===== src/rtl/vend_dispense_sequencer.sv =====
// rtl/vend_dispense_sequencer.sv - vend request queue and actuator sequencer
//
// Purpose:
//   Queues vend events from the coin-counting FSM and executes them one at a
//   time: timed motor pulse, drop confirmation with timeout, optional
//   coin-return pulse, then a settle gap. A missed drop parks the sequencer
//   in a sticky fault until fault_clr_i discards the failed entry.
//
// Ports:
//   clk               clock
//   rst_n             asynchronous active-low reset
//   ena_i             global enable; low freezes every register
//   req_valid_i       vend request strobe
//   req_change_i      request also owes change (sampled with req_valid_i)
//   req_ready_o       queue can accept (not full and enabled)
//   drop_sensor_i     product-drop detector, active-high
//   fault_clr_i       clears the drop-timeout fault
//   motor_on_o        product motor drive (registered)
//   coin_return_on_o  change solenoid drive (registered)
//   busy_o            sequencer active or queue non-empty
//   fault_o           sticky drop-timeout fault (registered)
//   pending_o         queue occupancy
//   served_cnt_o      successful vends, wraps at 256

`timescale 1ns/1ps

module vend_dispense_sequencer #(
  parameter int DEPTH         = 4,
  parameter int MOTOR_CYCLES  = 16,
  parameter int DROP_TIMEOUT  = 64,
  parameter int CHANGE_CYCLES = 8,
  parameter int GAP_CYCLES    = 4
) (
  input  logic                       clk,
  input  logic                       rst_n,
  input  logic                       ena_i,
  input  logic                       req_valid_i,
  input  logic                       req_change_i,
  output logic                       req_ready_o,
  input  logic                       drop_sensor_i,
  input  logic                       fault_clr_i,
  output logic                       motor_on_o,
  output logic                       coin_return_on_o,
  output logic                       busy_o,
  output logic                       fault_o,
  output logic [$clog2(DEPTH+1)-1:0] pending_o,
  output logic [7:0]                 served_cnt_o
);

  localparam int CW = $clog2(DEPTH + 1);
  localparam int AW = $clog2(DEPTH);

  localparam int TMAX_A = (MOTOR_CYCLES > DROP_TIMEOUT) ? MOTOR_CYCLES : DROP_TIMEOUT;
  localparam int TMAX_B = (CHANGE_CYCLES > GAP_CYCLES) ? CHANGE_CYCLES : GAP_CYCLES;
  localparam int TMAX   = (TMAX_A > TMAX_B) ? TMAX_A : TMAX_B;
  localparam int TW     = $clog2(TMAX + 1);

  localparam logic [TW-1:0] MOTOR_LAST  = TW'(MOTOR_CYCLES - 1);
  localparam logic [TW-1:0] DROP_LAST   = TW'(DROP_TIMEOUT - 1);
  localparam logic [TW-1:0] CHANGE_LAST = TW'(CHANGE_CYCLES - 1);
  localparam logic [TW-1:0] GAP_LAST    = TW'(GAP_CYCLES - 1);
  localparam logic [CW-1:0] FULL_CNT    = CW'(DEPTH);

  typedef enum logic [2:0] {
    S_IDLE      = 3'd0,
    S_MOTOR     = 3'd1,
    S_WAIT_DROP = 3'd2,
    S_CHANGE    = 3'd3,
    S_GAP       = 3'd4,
    S_FAULT     = 3'd5
  } state_e;

  state_e          state_q, state_d;
  logic [TW-1:0]   timer_q, timer_d;
  logic            change_q, change_d;
  logic            drop_seen_q, drop_seen_d;
  logic [7:0]      served_q, served_d;
  logic            motor_q, coin_q, fault_q;

  logic [DEPTH-1:0] fifo_q;
  logic [AW-1:0]    wr_ptr_q, rd_ptr_q;
  logic [CW-1:0]    count_q;

  logic full, empty, push, pop;

  // Full comes from the registered count, so a pop in the same cycle never
  // opens a slot for a push.
  assign full        = (count_q == FULL_CNT);
  assign empty       = (count_q == '0);
  assign req_ready_o = !full && ena_i;
  assign push        = req_valid_i && req_ready_o;
  assign pop         = ena_i && (state_q == S_IDLE) && !empty;

  // Request queue: one change bit per entry.
  always_ff @(posedge clk or negedge rst_n) begin
    if (!rst_n) begin
      fifo_q   <= '0;
      wr_ptr_q <= '0;
      rd_ptr_q <= '0;
      count_q  <= '0;
    end else begin
      if (push) begin
        fifo_q[wr_ptr_q] <= req_change_i;
        wr_ptr_q         <= wr_ptr_q + AW'(1);
      end
      if (pop) begin
        rd_ptr_q <= rd_ptr_q + AW'(1);
      end
      if (push && !pop) begin
        count_q <= count_q + CW'(1);
      end else if (!push && pop) begin
        count_q <= count_q - CW'(1);
      end
    end
  end

  // Sequencer state register. Actuator outputs follow the state one cycle
  // later, which places the first motor cycle two edges after the push.
  // Fault tracks the next state so it rises on FAULT entry and drops on the
  // edge that takes fault_clr_i.
  always_ff @(posedge clk or negedge rst_n) begin
    if (!rst_n) begin
      state_q     <= S_IDLE;
      timer_q     <= '0;
      change_q    <= 1'b0;
      drop_seen_q <= 1'b0;
      served_q    <= '0;
      motor_q     <= 1'b0;
      coin_q      <= 1'b0;
      fault_q     <= 1'b0;
    end else if (ena_i) begin
      state_q     <= state_d;
      timer_q     <= timer_d;
      change_q    <= change_d;
      drop_seen_q <= drop_seen_d;
      served_q    <= served_d;
      motor_q     <= (state_q == S_MOTOR);
      coin_q      <= (state_q == S_CHANGE);
      fault_q     <= (state_d == S_FAULT);
    end
  end

  always_comb begin
    state_d     = state_q;
    timer_d     = timer_q;
    change_d    = change_q;
    drop_seen_d = drop_seen_q;
    served_d    = served_q;

    case (state_q)
      S_IDLE: begin
        if (pop) begin
          change_d    = fifo_q[rd_ptr_q];
          drop_seen_d = 1'b0;
          timer_d     = '0;
          state_d     = S_MOTOR;
        end
      end

      S_MOTOR: begin
        // A fast product can fall while the motor still runs; remember it.
        if (drop_sensor_i) begin
          drop_seen_d = 1'b1;
        end
        if (timer_q == MOTOR_LAST) begin
          timer_d = '0;
          state_d = S_WAIT_DROP;
        end else begin
          timer_d = timer_q + TW'(1);
        end
      end

      S_WAIT_DROP: begin
        if (drop_sensor_i || drop_seen_q) begin
          served_d = served_q + 8'd1;
          timer_d  = '0;
          state_d  = change_q ? S_CHANGE : S_GAP;
        end else if (timer_q == DROP_LAST) begin
          timer_d = '0;
          state_d = S_FAULT;
        end else begin
          timer_d = timer_q + TW'(1);
        end
      end

      S_CHANGE: begin
        if (timer_q == CHANGE_LAST) begin
          timer_d = '0;
          state_d = S_GAP;
        end else begin
          timer_d = timer_q + TW'(1);
        end
      end

      S_GAP: begin
        if (timer_q == GAP_LAST) begin
          timer_d = '0;
          state_d = S_IDLE;
        end else begin
          timer_d = timer_q + TW'(1);
        end
      end

      S_FAULT: begin
        // The failed entry was already popped; leaving is enough to drop it.
        if (fault_clr_i) begin
          timer_d = '0;
          state_d = S_IDLE;
        end
      end

      default: begin
        timer_d = '0;
        state_d = S_IDLE;
      end
    endcase
  end

  assign motor_on_o       = motor_q;
  assign coin_return_on_o = coin_q;
  assign fault_o          = fault_q;
  assign busy_o           = (state_q != S_IDLE) || !empty;
  assign pending_o        = count_q;
  assign served_cnt_o     = served_q;

endmodule

===== config.mk =====
export PLATFORM = ihp-sg13g2
export DESIGN_NAME = vend_dispense_sequencer
export DESIGN_NICKNAME = d
export VERILOG_FILES = /design/src/rtl/vend_dispense_sequencer.sv
export SDC_FILE = /design/constraint.sdc
export NUM_CORES = 1
export LEC_CHECK = 0
export ABC_AREA = 1
export BUFFER_PORTS_ARGS = -buffer_cell sg13g2_buf_2
export CAP_MARGIN = 20
export CORE_MARGIN = 20
export CORE_UTILIZATION = 61
export DETAILED_ROUTE_END_ITERATION = 8
export PLACE_DENSITY = 0.85
export SLEW_MARGIN = 10
export SYNTH_ARGS = -nofsm -noshare
export SYNTH_HDL_FRONTEND = slang
export SYNTH_SLANG_ARGS = --single-unit
export TNS_END_PERCENT = 1

===== constraint.sdc =====
create_clock -name clk -period 3.1 [get_ports clk]
set_clock_uncertainty 0.15 [all_clocks]
set_input_delay 0.155 -clock clk [delete_from_list [all_inputs] [get_ports clk]]
set_output_delay 0.155 -clock clk [all_outputs]
set_load 0.05 [all_outputs]

# Word level (Yosys, flattened, before mapping)
# Index checks and enable logic that the tools add are counted.
# W data, S select, Z words.
# totals
in_bits,7
output_inout_bits,16
ff_bits,34
# classes
n_addsub,6
n_lt_le_gt_ge,3
n_reduce_logical,22
mux,27
eq_ne,14
# op_table
cell,n
$mux W7,7
$pmux W7 S6,1
$mux W3,10
$pmux W3 S6,1
$eq A3 B3 Y1 const B,4
$reduce_and A3 Y1,3
$add A8 B1 Y8 const B,1
$add A7 B1 Y7 const B,1
$eq A7 B2 Y1 const B,1
$eq A7 B3 Y1 const B,1
$eq A7 B4 Y1 const B,1
$eq A7 B6 Y1 const B,1
$logic_and A1 B1 Y1,7
$eq A3 B2 Y1 const B,2
$logic_not A3 Y1,2
$lt A2 B3 Y1 const B,2
$ne A2 B2 Y1 const B,3
$add A2 B1 Y2 const B,2
$bwmux W4,1
$logic_not A1 Y1,4
$mux W1,4
$reduce_and A4 Y1,1
$reduce_bool A2 Y1,2
$add A3 B1 Y3 const B,1
8 further kinds,9

# Depth between registers and ports, before layout
# Gate-level depths: netlist of run 1.
# depth
depth_word,8
depth_mapped,11
depth_no_buf,10

# Worst setup path after synthesis of run 1
# OpenSTA, ideal clock, no wires.
# synth_path
kind,reg2reg
start,"register count_q[0], in the netlist pending_o[0]"
end,"register count_q[2], in the netlist pending_o[2]"
path_slack_ns,1.485
arrival_ns,1.338
required_ns,2.823
path_buffers,0
stages_incl_launch_ff,8
cell_sequence,dfrbpq_1 > nor2_2 > a21oi_1 > nand2_2 > nor2_1 > nand2_1 > o21ai_1 > xnor2_1
# synth_via
elab_chain_len,7
word_cells_on_any_way,16
classes_between,2 x add/sub; 1 x eq/ne; 2 x mux; 11 x reduce/logical
# synth_lines
item,line_no,rtl
start: declaration,82,logic [CW-1:0] count_q;
start signal: assignment,110,count_q <= count_q + CW'(1);
start signal: assignment,112,count_q <= count_q - CW'(1);
$eq A3 B3 Y1 *,88,assign full = (count_q == FULL_CNT);
$logic_not A1 Y1 *,90,assign req_ready_o = !full && ena_i;
$logic_and A1 B1 Y1 *,90,
named net req_ready_o,39,"output logic req_ready_o,"
$logic_and A1 B1 Y1 *,91,assign push = req_valid_i && req_ready_o;
$logic_not A1 Y1,111,end else if (!push && pop) begin
$logic_and A1 B1 Y1,111,
$reduce_bool A2 Y1 (no source line),n/a,
# Mark *: on every way through the listed nets, which the timed path passes. The rest lies on a longest branch. The select of a mux whose other input is x is not followed.
# A chain may end at the register's enable or synchronous reset.

# Worst setup path after layout of run 1
# layout_path
start,input port drop_sensor_i
end,register timer_q[6]
# layout_via
elab_chain_len,3
# layout_lines
item,line_no,rtl
start: declaration,40,"input logic drop_sensor_i,"
$logic_or A1 B1 Y1,174,if (drop_sensor_i || drop_seen_q) begin
$mux W7,174,
$pmux W7 S6,150,case (state_q)
end signal: assignment,133,timer_q <= timer_d;
end: declaration,74,"logic [TW-1:0] timer_q, timer_d;"
# Every way passes these cells.

==> results.ini, run 1 <==
[placed_design]
port_buffers=22
hpwl_um=4100
place_congestion=0.482
place_area_mm2=0.00348
dp.cells=248

[yosys]
synth_cells=222
syn_area_per_cell_um2=14.7
yosys.cell_types.count=24
ys_seq_area_share_pct=51.1
netlist_area_mm2=0.00326
yosys_warnings=1
ys_ff_latch=34
syn_nets=229

[die]
start_util_pct=66.0
die-height_um=113
row_count=18
num_io_pins=23
tap_cells=0
die-area_mm2=0.0128
core_area_mm2=0.00493
die_x_um=113

[critical_path]
worst-path-max-fanout=4
cp-endpoint=timer_q[6]$_DFFE_PN0P_
crit_arrival_ns=1.40
r2r-start=state_q[2]$_DFFE_PN0P_
r2r_end=timer_q[5]$_DFFE_PN0P_
end_kind=flop
ff2ff_path_depth=11
crit_required_ns=3.03
crit_start=drop_sensor_i
crit_type=in -> reg
cp-start-kind=input port
reg2reg_slack_ns=1.69

[sta]
fmax_mhz=684
slew_viol_final=0
tightestPinTransition_ns=0.265
fin_crit_ns=1.46
grt_setup_unrepaired=no
post-route-period-util_pct=47.2
finalHoldViolations=0
relSlewSlack_pct=89.4
drv_fanout=0
setup_viol=0
tns_ns=0

[grt]
grt.overflow.total=0
grt_pass1_vias=1533
grt_first_pass_wirelength_um=9010
track_usage_pct=6.51
antenna_found_initial=0
grt_max_degree=9

[clock_network]
cts_resized=0
cts_tree=built
clkSinkCount=34
htree_levels=3
cts_buffers=9
clk_pin_slew_ns=0.04
clk_path_buf_depth=2
cts-hold-fix-buffers=1
cts-root-buf=buf_4
clk_latency_ns=0.22
post-cts-setup-buffer-count=0

[cells_and_area]
nets=267
nFillCells=236
seqCellArea_mm2=0.00167
stdcell_area_mm2=0.00366
diodes=0
stdcell_count=264
syn2layout_area_growth_pct=12.3
multi_input_comb_area_mm2=0.00140
final_core_util_pct=74.2
drive_gt1_share_pct=15.5

[pwr]
p_leak_nw=97.4
ir_drop_v=0.00590
power.density_mw_per_mm2=421

[drt]
drtIter0Drc=83
drtAntennaViolNets=0
dr.pass1.iters=4
drc=0
viasPerCell=5.66
vias=1493
routed_wl_um=5340
wl_per_cell_um=20.2

[outcome]
status=finished clean

[job]
maxCapViolations=0

[hold_path]
holdCritPathClass=in -> reg

## sequential cells by signal, summed over array words and instances (netlist names), 2 cells and up
register / count
rd_ptr_q: 2
served_cnt_o: 8
timer_q: 7
pending_o: 3
state_q: 3
wr_ptr_q: 2
fifo_q: 4
## Yosys cell counts
| cell | n | share of area, % |
|---|---|---|
| a21oi_1 | 16 | 4.5 |
| a22oi_1 | 1 | 0.33 |
| and2_1 | 1 | 0.28 |
| buf_1 | 1 | 0.22 |
| buf_4 | 1 | 0.45 |
| dfrbpq_1 | 34 | 51 |
| inv_1 | 25 | 4.2 |
| inv_2 | 2 | 0.45 |
| inv_8 | 1 | 0.56 |
| mux2_1 | 1 | 0.56 |
| nand2_1 | 44 | 9.8 |
| nand2_2 | 3 | 1.0 |
| nand2b_1 | 3 | 0.84 |
| nand3_1 | 18 | 5.0 |
| nand4_1 | 2 | 0.67 |
| nor2_1 | 35 | 7.8 |
| nor2_2 | 1 | 0.33 |
| nor2b_1 | 5 | 1.4 |
| nor2b_2 | 1 | 0.39 |
| nor3_1 | 2 | 0.56 |
| nor3_2 | 2 | 1.0 |
| o21ai_1 | 10 | 2.8 |
| xnor2_1 | 10 | 4.5 |
| xor2_1 | 3 | 1.3 |
## routing by layer
layer / GRT usage, % / wire [µm] / share of wire, %
Metal4: 0.307 / 217 / 4.1
Metal3: 9.37 / 2100 / 39
Metal2: 17.5 / 3020 / 57
Metal5: 0 / 0 / 0
## worst min-delay path by stage
stage	endpoint	depth (start not counted)	from	slack (ns)
final	fifo_q[2]$_DFFE_PN0P_	3	req_change_i	0.01
after CTS	fifo_q[2]$_DFFE_PN0P_	3	req_change_i	0.007
after detailed placement	served_cnt_o[7]$_DFFE_PN0P_	1	served_cnt_o[7]$_DFFE_PN0P_	0.12
after global placement	served_cnt_o[7]$_DFFE_PN0P_	1	served_cnt_o[7]$_DFFE_PN0P_	0.12
after floorplan	change_q$_DFFE_PN0P_	0	rst_n	0.10
after global routing	pending_o[0]$_DFFE_PN0P_	1	rst_n	0.003
## where the power goes
| group | switching (mW) | internal, mW |
|---|---|---|
| sequential | 0.0807 | 0.796 |
| clock | 0.104 | 0.112 |
| combinational | 0.289 | 0.157 |
| total | 0.474 | 1.06 |
## per-stage QoR
stage / hold slack [ns] / total power, mW / setup WS (ns)
6_report: 0.0115 / 1.54 / 1.64
3_3_place_gp: 0.123 / 1.31 / 1.78
3_5_place_dp: 0.122 / 1.33 / 1.72
5_1_grt: 0.00262 / 1.63 / 1.51
2_1_floorplan: 0.102 / 1.20 / 1.48
4_1_cts: 0.00720 / 1.54 / 1.68
## worst max-delay path, cell delays in order
cell and delay, ns:
dlygate4sd3_1 0.37, buf_2 0.09, nor2_1 0.16, inv_1 0.12
nor2_1 0.14, nor2_1 0.07, nand2_1 0.07, nand2_1 0.06
nand2_1 0.05, nand2_1 0.06, o21ai_1 0.05
## cell usage in the layout, fill, tap and decap left out, types with 5 or more instances in the layout
master,instances
nand2_1,44
nor2b_1,5
buf_4,9
xnor2_1,10
nand3_1,18
buf_2,22
a21oi_1,16
buf_1,6
dfrbpq_1,34
inv_1,31
nor2_1,35
o21ai_1,10
## kinds of logic (layout without fill, tap and decap cells)
kind of cell           after synthesis  after routing  share of synthesized area, %
AND/OR/NAND/NOR                    117            117                          29.1
XOR/XNOR                            13             13                          5.79
buffers and inverters               30             72                          5.85
multiplexers                         1              1                         0.557
AO/OA/AOI/OAI                       27             27                          7.58
flip-flops                          34             34                          51.1
## area by class of cell
class,count,share of cell area (%)
Clock inverter,6,0.893
Timing Repair Buffer,29,7.09
Clock buffer,9,3.57
Sequential cell,34,45.5
Inverter,28,4.61
Multi-Input combinational cell,158,38.3
No activity file was read; power rests on OpenSTA's default activity.
==> inputs of run 2 (changes only) <==
CORE_UTILIZATION = 57   (was 61)
PLACE_DENSITY = 0.8   (was 0.85)
clock period = 1.4 ns   (was 3.1 ns; I/O delays follow)
==> run 2 against run 1 <==
Compared with the run above: wire length about the same; critical path type is now reg -> reg; total power is 120% higher; largest power group unchanged; via count grew 0.94%; non-clock buffer count grew 9; critical path depth fell by 4; hold slack better by 0.025 ns; combinational power is 120% higher; cell count grew 3.4%.
==> results.ini, run 2 (synthesis gave the netlist of run 1 again) <==
[pwr]
ir_drop_v=0.0131
clockPowerShare_pct=13.9
p_seq_share_pct=56.7
power.density_mw_per_mm2=905
combPwrFrac_pct=29.3
p_switching_mw=1.05
internal_power_mw=2.37
p_leak_nw=121
total_power_mw=3.42
p_sw_share_pct=30.7

[die]
die_x_um=116
die-height_um=116
die-area_mm2=0.0134
num_io_pins=23
tap_cells=0
row_count=19
start_util_pct=60.2
core_area_mm2=0.00541

[critical_path]
crit_buf_inv=1
reg2reg_slack_ns=0.11
critPathMaxStageDelay_ns=0.24
worst-path-max-fanout=8
crit_type=reg -> reg
crit_cells=7
cp_cell_sequence=nor2_1, nand3_1, nor2b_2, nor2_1, inv_1, nand2_1, xor2_1
crit_family=simple AND/OR/NAND/NOR gates
end_kind=flop
crit_top_cell=nor2_1
crit_required_ns=1.35
ff2ff_path_depth=7
crit_slowest_cell=dfrbpq_1
cp-start-kind=flop
crit_arrival_ns=1.24
r2r-start=state_q[2]$_DFFE_PN0P_
r2r_end=pending_o[0]$_DFFE_PN0P_

[clock_network]
htree_levels=3
cts_tree=built
cts-root-buf=buf_4
clk_latency_ns=0.22
cts_buffers=9
clk_path_buf_depth=2
clk_pin_slew_ns=0.04
clkSinkCount=34

[drt]
vias=1507
dr.pass1.iters=4
viasPerCell=5.52
drc=0
drtAntennaViolNets=0
routed_wl_um=5340
wl_per_cell_um=19.5
drtIter0Drc=65

[cells_and_area]
largest_reg_flops=8
layout_commonest_cell=nand2_1
stdcell_area_mm2=0.00378
seqCellArea_mm2=0.00167
syn2layout_area_growth_pct=16.0
nets=276
multi_input_comb_area_mm2=0.00142
final_cell_mix=43 x nand2_1, 34 x nor2_1, 34 x dfrbpq_1
drive_gt1_share_pct=16.8
diodes=0
stdcell_count=273
nFillCells=273

[sta]
post-route-period-util_pct=92.2
relSlewSlack_pct=89.2
setup_viol=0
fmax_mhz=775
fin_ws_ns=0.109
tightestPinTransition_ns=0.270
fin_crit_ns=1.29
drv_fanout=0
slew_viol_final=0
finalHoldViolations=0

[placed_design]
dp.cells=251
hpwl_um=4020
port_buffers=22
place_area_mm2=0.00351
place_congestion=0.470
post-place-ws_ns=0.0858

[grt]
track_usage_pct=5.97
grt_pass1_vias=1527
antenna_found_initial=0
grt.overflow.total=0
grt_max_degree=9
grt_first_pass_wirelength_um=8860

[job]
maxCapViolations=0

[hold_path]
holdCritPathClass=in -> reg
min_to=fault_o$_DFFE_PN0P_
whs_path_depth=6
min_from=fault_clr_i

[outcome]
status=finished clean

-- run 2: worst max-delay path by stage --
stage,start,endpoint,slack [ns]
CTS,ena_i,timer_q[3]$_DFFE_PN0P_,0.05
finish,state_q[2]$_DFFE_PN0P_,pending_o[0]$_DFFE_PN0P_,0.11
global route,state_q[2]$_DFFE_PN0P_,timer_q[6]$_DFFE_PN0P_,-0.01
floorplan,pending_o[0]$_DFFE_PN0P_,pending_o[2]$_DFFE_PN0P_,-0.01
detailed placement,state_q[2]$_DFFE_PN0P_,timer_q[3]$_DFFE_PN0P_,0.09
global placement,state_q[2]$_DFFE_PN0P_,timer_q[3]$_DFFE_PN0P_,0.12
-- run 2: routing by layer --
| layer | global-route usage [%] | vias up | routed length (µm) | share of wire, % |
|---|---|---|---|---|
| Metal1 | - | 829 | - | - |
| Metal2 | 17.0 | 655 | 3330 | 62 |
| Metal3 | 8.06 | 23 | 1910 | 36 |
| Metal4 | 0 | 0 | 99 | 1.9 |
| Metal5 | 0 | - | 0 | 0 |
-- run 2: per-stage QoR --
stage	utilization, %	hold WS (ns)	setup TNS (ns)
CTS	69.4	0.0283	0
detailed placement	64.8	0.121	0
global route	69.8	0.0460	-0.0143
finish	69.8	0.0362	0
global placement	64.8	0.121	0
floorplan	-	0.0170	-0.0334
-- run 2: power by group through the flow --
stage	combinational, mW	sequential [mW]	clock, mW
after floorplan	0.575	2.10	0
after global routing	1.11	1.97	0.533
after detailed placement	0.988	1.95	0
after CTS	1.00	1.94	0.488
final	1.00	1.94	0.476
after global placement	0.968	1.94	0
-- run 2: timing repair --
item                                    4_1_cts  5_1_grt
hold endpoints to repair                     12        0
gates resized for setup                       0        3
setup buffers                                 0        2
endpoints found under the setup margin        0        9
hold buffers                                  5        0
-- run 2: area by class of cell --
type                            count  share of cell area, %
Sequential cell                    34                   44.1
Multi-Input combinational cell    158                   37.5
Timing Repair Buffer               38                   9.61
Inverter                           28                   4.47
Clock buffer                        9                   3.46
Clock inverter                      6                  0.865
-- run 2: tightest hold or removal path, delay by kind of cell --
kind,cells,cell delay (ns)
and+or+nand+nor,5,0.24
buffers and inverters,1,0.06
==> inputs of run 3 (changes only) <==
ABC_AREA = default   (was 1)
BUFFER_PORTS_ARGS = -buffer_cell sg13g2_buf_1   (was -buffer_cell sg13g2_buf_2)
CORE_UTILIZATION = 58   (was 57)
PLACE_DENSITY = 0.82   (was 0.8)
==> run 3 against run 2 <==
Compared with the run above: sequential share of layout area rose by 0.56 points; sequential cell count did not move; total power rose by 0.54%; global-route usage barely moved; clock power rose by 3%; utilization fell by 0.43 points; via count fell by 4.4%; non-clock buffer count rose by 1; clock-buffer cell count did not move; synthesized area rose by 1.2%; critical path type is now in -> reg.
==> results.ini, run 3 <==
[drt]
wl_per_cell_um=24.1
drtAntennaViolNets=0
viasPerCell=6.29
vias=1441
routed_wl_um=5520
drtIter0Drc=150
dr.pass1.iters=4
drc=0

[critical_path]
crit_required_ns=1.35
ff2ff_path_depth=5
r2r_end=served_cnt_o[6]$_DFFE_PN0P_
worst-path-max-fanout=6
r2r-start=state_q[0]$_DFFE_PN0P_
cp_cell_sequence=dlygate4sd3_1, buf_1, or2_1, nor3_1, a221oi_1, buf_2, o21ai_1, a21o_1
critPathMaxStageDelay_ns=0.37
reg2reg_slack_ns=0.06
crit_family=buffers and inverters
end_kind=flop
crit_type=in -> reg
crit_buf_inv=3
crit_arrival_ns=1.33
crit_slowest_cell=dlygate4sd3_1
cp-start-kind=input port

[sta]
tns_ns=0
tightestPinTransition_ns=0.229
relSlewSlack_pct=90.9
fin_crit_ns=1.38
fmax_mhz=727
slew_viol_final=0
post-route-period-util_pct=98.3
fin_ws_ns=0.0237
finalHoldViolations=0
setup_viol=0
grt_setup_unrepaired=yes
drv_fanout=0

[cells_and_area]
stdcell_area_mm2=0.00373
stdcell_count=229
nets=232
syn2layout_area_growth_pct=13.2
largest_reg_flops=8
diodes=0
layout_commonest_cell=dfrbpq_1
drive_gt1_share_pct=10.0
final_cell_mix=34 x dfrbpq_1, 29 x buf_1, 17 x nand2_1

[placed_design]
place_area_mm2=0.00345
dp.cells=208
hpwl_um=4200
place_congestion=0.519
port_buffers=22
post-place-ws_ns=0.0785

[clock_network]
clkSinkCount=34
htree_levels=3
cts-root-buf=buf_4
cts_tree=built
clk_pin_slew_ns=0.04
clk_latency_ns=0.22
clk_path_buf_depth=2
cts_buffers=9

[grt]
antenna_found_initial=0
grt_pass1_vias=1437
track_usage_pct=5.93
grt_max_degree=9
grt_first_pass_wirelength_um=8960
grt.overflow.total=0

[pwr]
power.density_mw_per_mm2=922
ir_drop_v=0.00765
p_leak_nw=125

[yosys]
yosys.cell_types.count=33
synth_cells=182
yosysTopAreaCellShare_pct=50.6
yosys-top-cells-count=34 x dfrbpq_1, 17 x nand2_1, 15 x nor2_1, 15 x xnor2_1, 9 x mux2_1
ys_ff_latch=34
yosys_most_used_dff=dfrbpq_1
netlist_area_mm2=0.00329
yosys_warnings=1
ys_seq_area_share_pct=50.6
synth_area_leader_cell=dfrbpq_1
synthTopCellsByArea=dfrbpq_1 51%, xnor2_1 6.6%, mux2_1 5.0%
syn_area_per_cell_um2=18.1
yosysMostFrequentCell=dfrbpq_1
syn_nets=189

[die]
tap_cells=0
num_io_pins=23
die-height_um=115
die-area_mm2=0.0133
core_area_mm2=0.00538
start_util_pct=61.3
die_x_um=115
row_count=19

[hold_path]
min_from=ena_i
whs_path_depth=4
holdCritPathClass=in -> reg
min_to=served_cnt_o[0]$_DFFE_PN0P_

[outcome]
status=finished clean

[job]
maxCapViolations=0

## run 3: cell types whose count changed after synthesis, moves of 5 or more
cell     before  now
inv_1        25    7
nor2_1       35   15
a21oi_1      16    8
mux2_1        1    9
nand4_1       2    8
nor3_1        2    7
xnor2_1      10   15
nand2_1      44   17
nand3_1      18    3
## run 3: repair_timing
| item | in CTS | in global routing |
|---|---|---|
| hold buffers | 4 | 0 |
| setup endpoints to repair | 0 | 5 |
| hold endpoints to repair | 10 | 0 |
| resized for setup | 0 | 3 |
| setup buffers | 0 | 2 |
## run 3: logic make-up (layout without fill, tap and decap cells)
| logic type | Yosys count | after routing | synth area share (%) |
|---|---|---|---|
| and+or+nand+nor | 80 | 80 | 22.6 |
| DFF | 34 | 34 | 50.6 |
| AOI/OAI and AO/OA | 24 | 24 | 7.71 |
| xor gates and xnor gates | 20 | 20 | 8.81 |
| buffers and inverters | 14 | 61 | 4.19 |
| muxes | 10 | 10 | 6.11 |
## run 3: metal layers
metal | vias up | wire length (µm) | track usage, %
Metal5 | - | 0 | 0
Metal1 | 753 | - | -
Metal4 | 0 | 148 | 0
Metal3 | 29 | 2400 | 9.24
Metal2 | 659 | 2960 | 15.2
## run 3: worst max-delay path by stage
| stage | startpoint | to | cells after the start |
|---|---|---|---|
| floorplan | pending_o[1]$_DFFE_PN0P_ | timer_q[6]$_DFFE_PN0P_ | 6 |
| global placement | state_q[1]$_DFFE_PN0P_ | pending_o[1]$_DFFE_PN0P_ | 5 |
| detailed placement | timer_q[3]$_DFFE_PN0P_ | timer_q[3]$_DFFE_PN0P_ | 5 |
| CTS | timer_q[3]$_DFFE_PN0P_ | timer_q[3]$_DFFE_PN0P_ | 5 |
| global route | drop_sensor_i | timer_q[3]$_DFFE_PN0P_ | 8 |
| finish | drop_sensor_i | timer_q[3]$_DFFE_PN0P_ | 8 |
## run 3: through the flow
stage	hold WS [ns]	power, mW	utilization [%]
global route	0.0515	3.60	69.4
detailed placement	0.122	2.92	64.2
global placement	0.120	2.87	64.2
finish	0.0468	3.44	69.4
floorplan	0.0170	2.72	-
CTS	0.0316	3.42	68.5
## run 3: where the power goes
| group | switching [mW] | total [mW] | internal [mW] |
|---|---|---|---|
| combinational | 0.562 | 0.973 | 0.411 |
| clock | 0.240 | 0.488 | 0.248 |
| sequential | 0.218 | 1.98 | 1.76 |
## run 3: final cells by class
type / count / area [µm²]
repair buffers: 39 / 341
fillers: 244 / 1650
multi-input cells: 134 / 1520
flip-flops and latches: 34 / 1670
clock inverters: 6 / 32.7
inverters: 7 / 38.1
clock buffers: 9 / 131
## run 3: worst reg2reg max path, delay by kind of cell, from the launching register on
family / cells / stage delay [ns]
flops: 1 / 0.23
simple gates: 3 / 0.57
xor+xnor: 1 / 0.12
buf+inv: 1 / 0.15
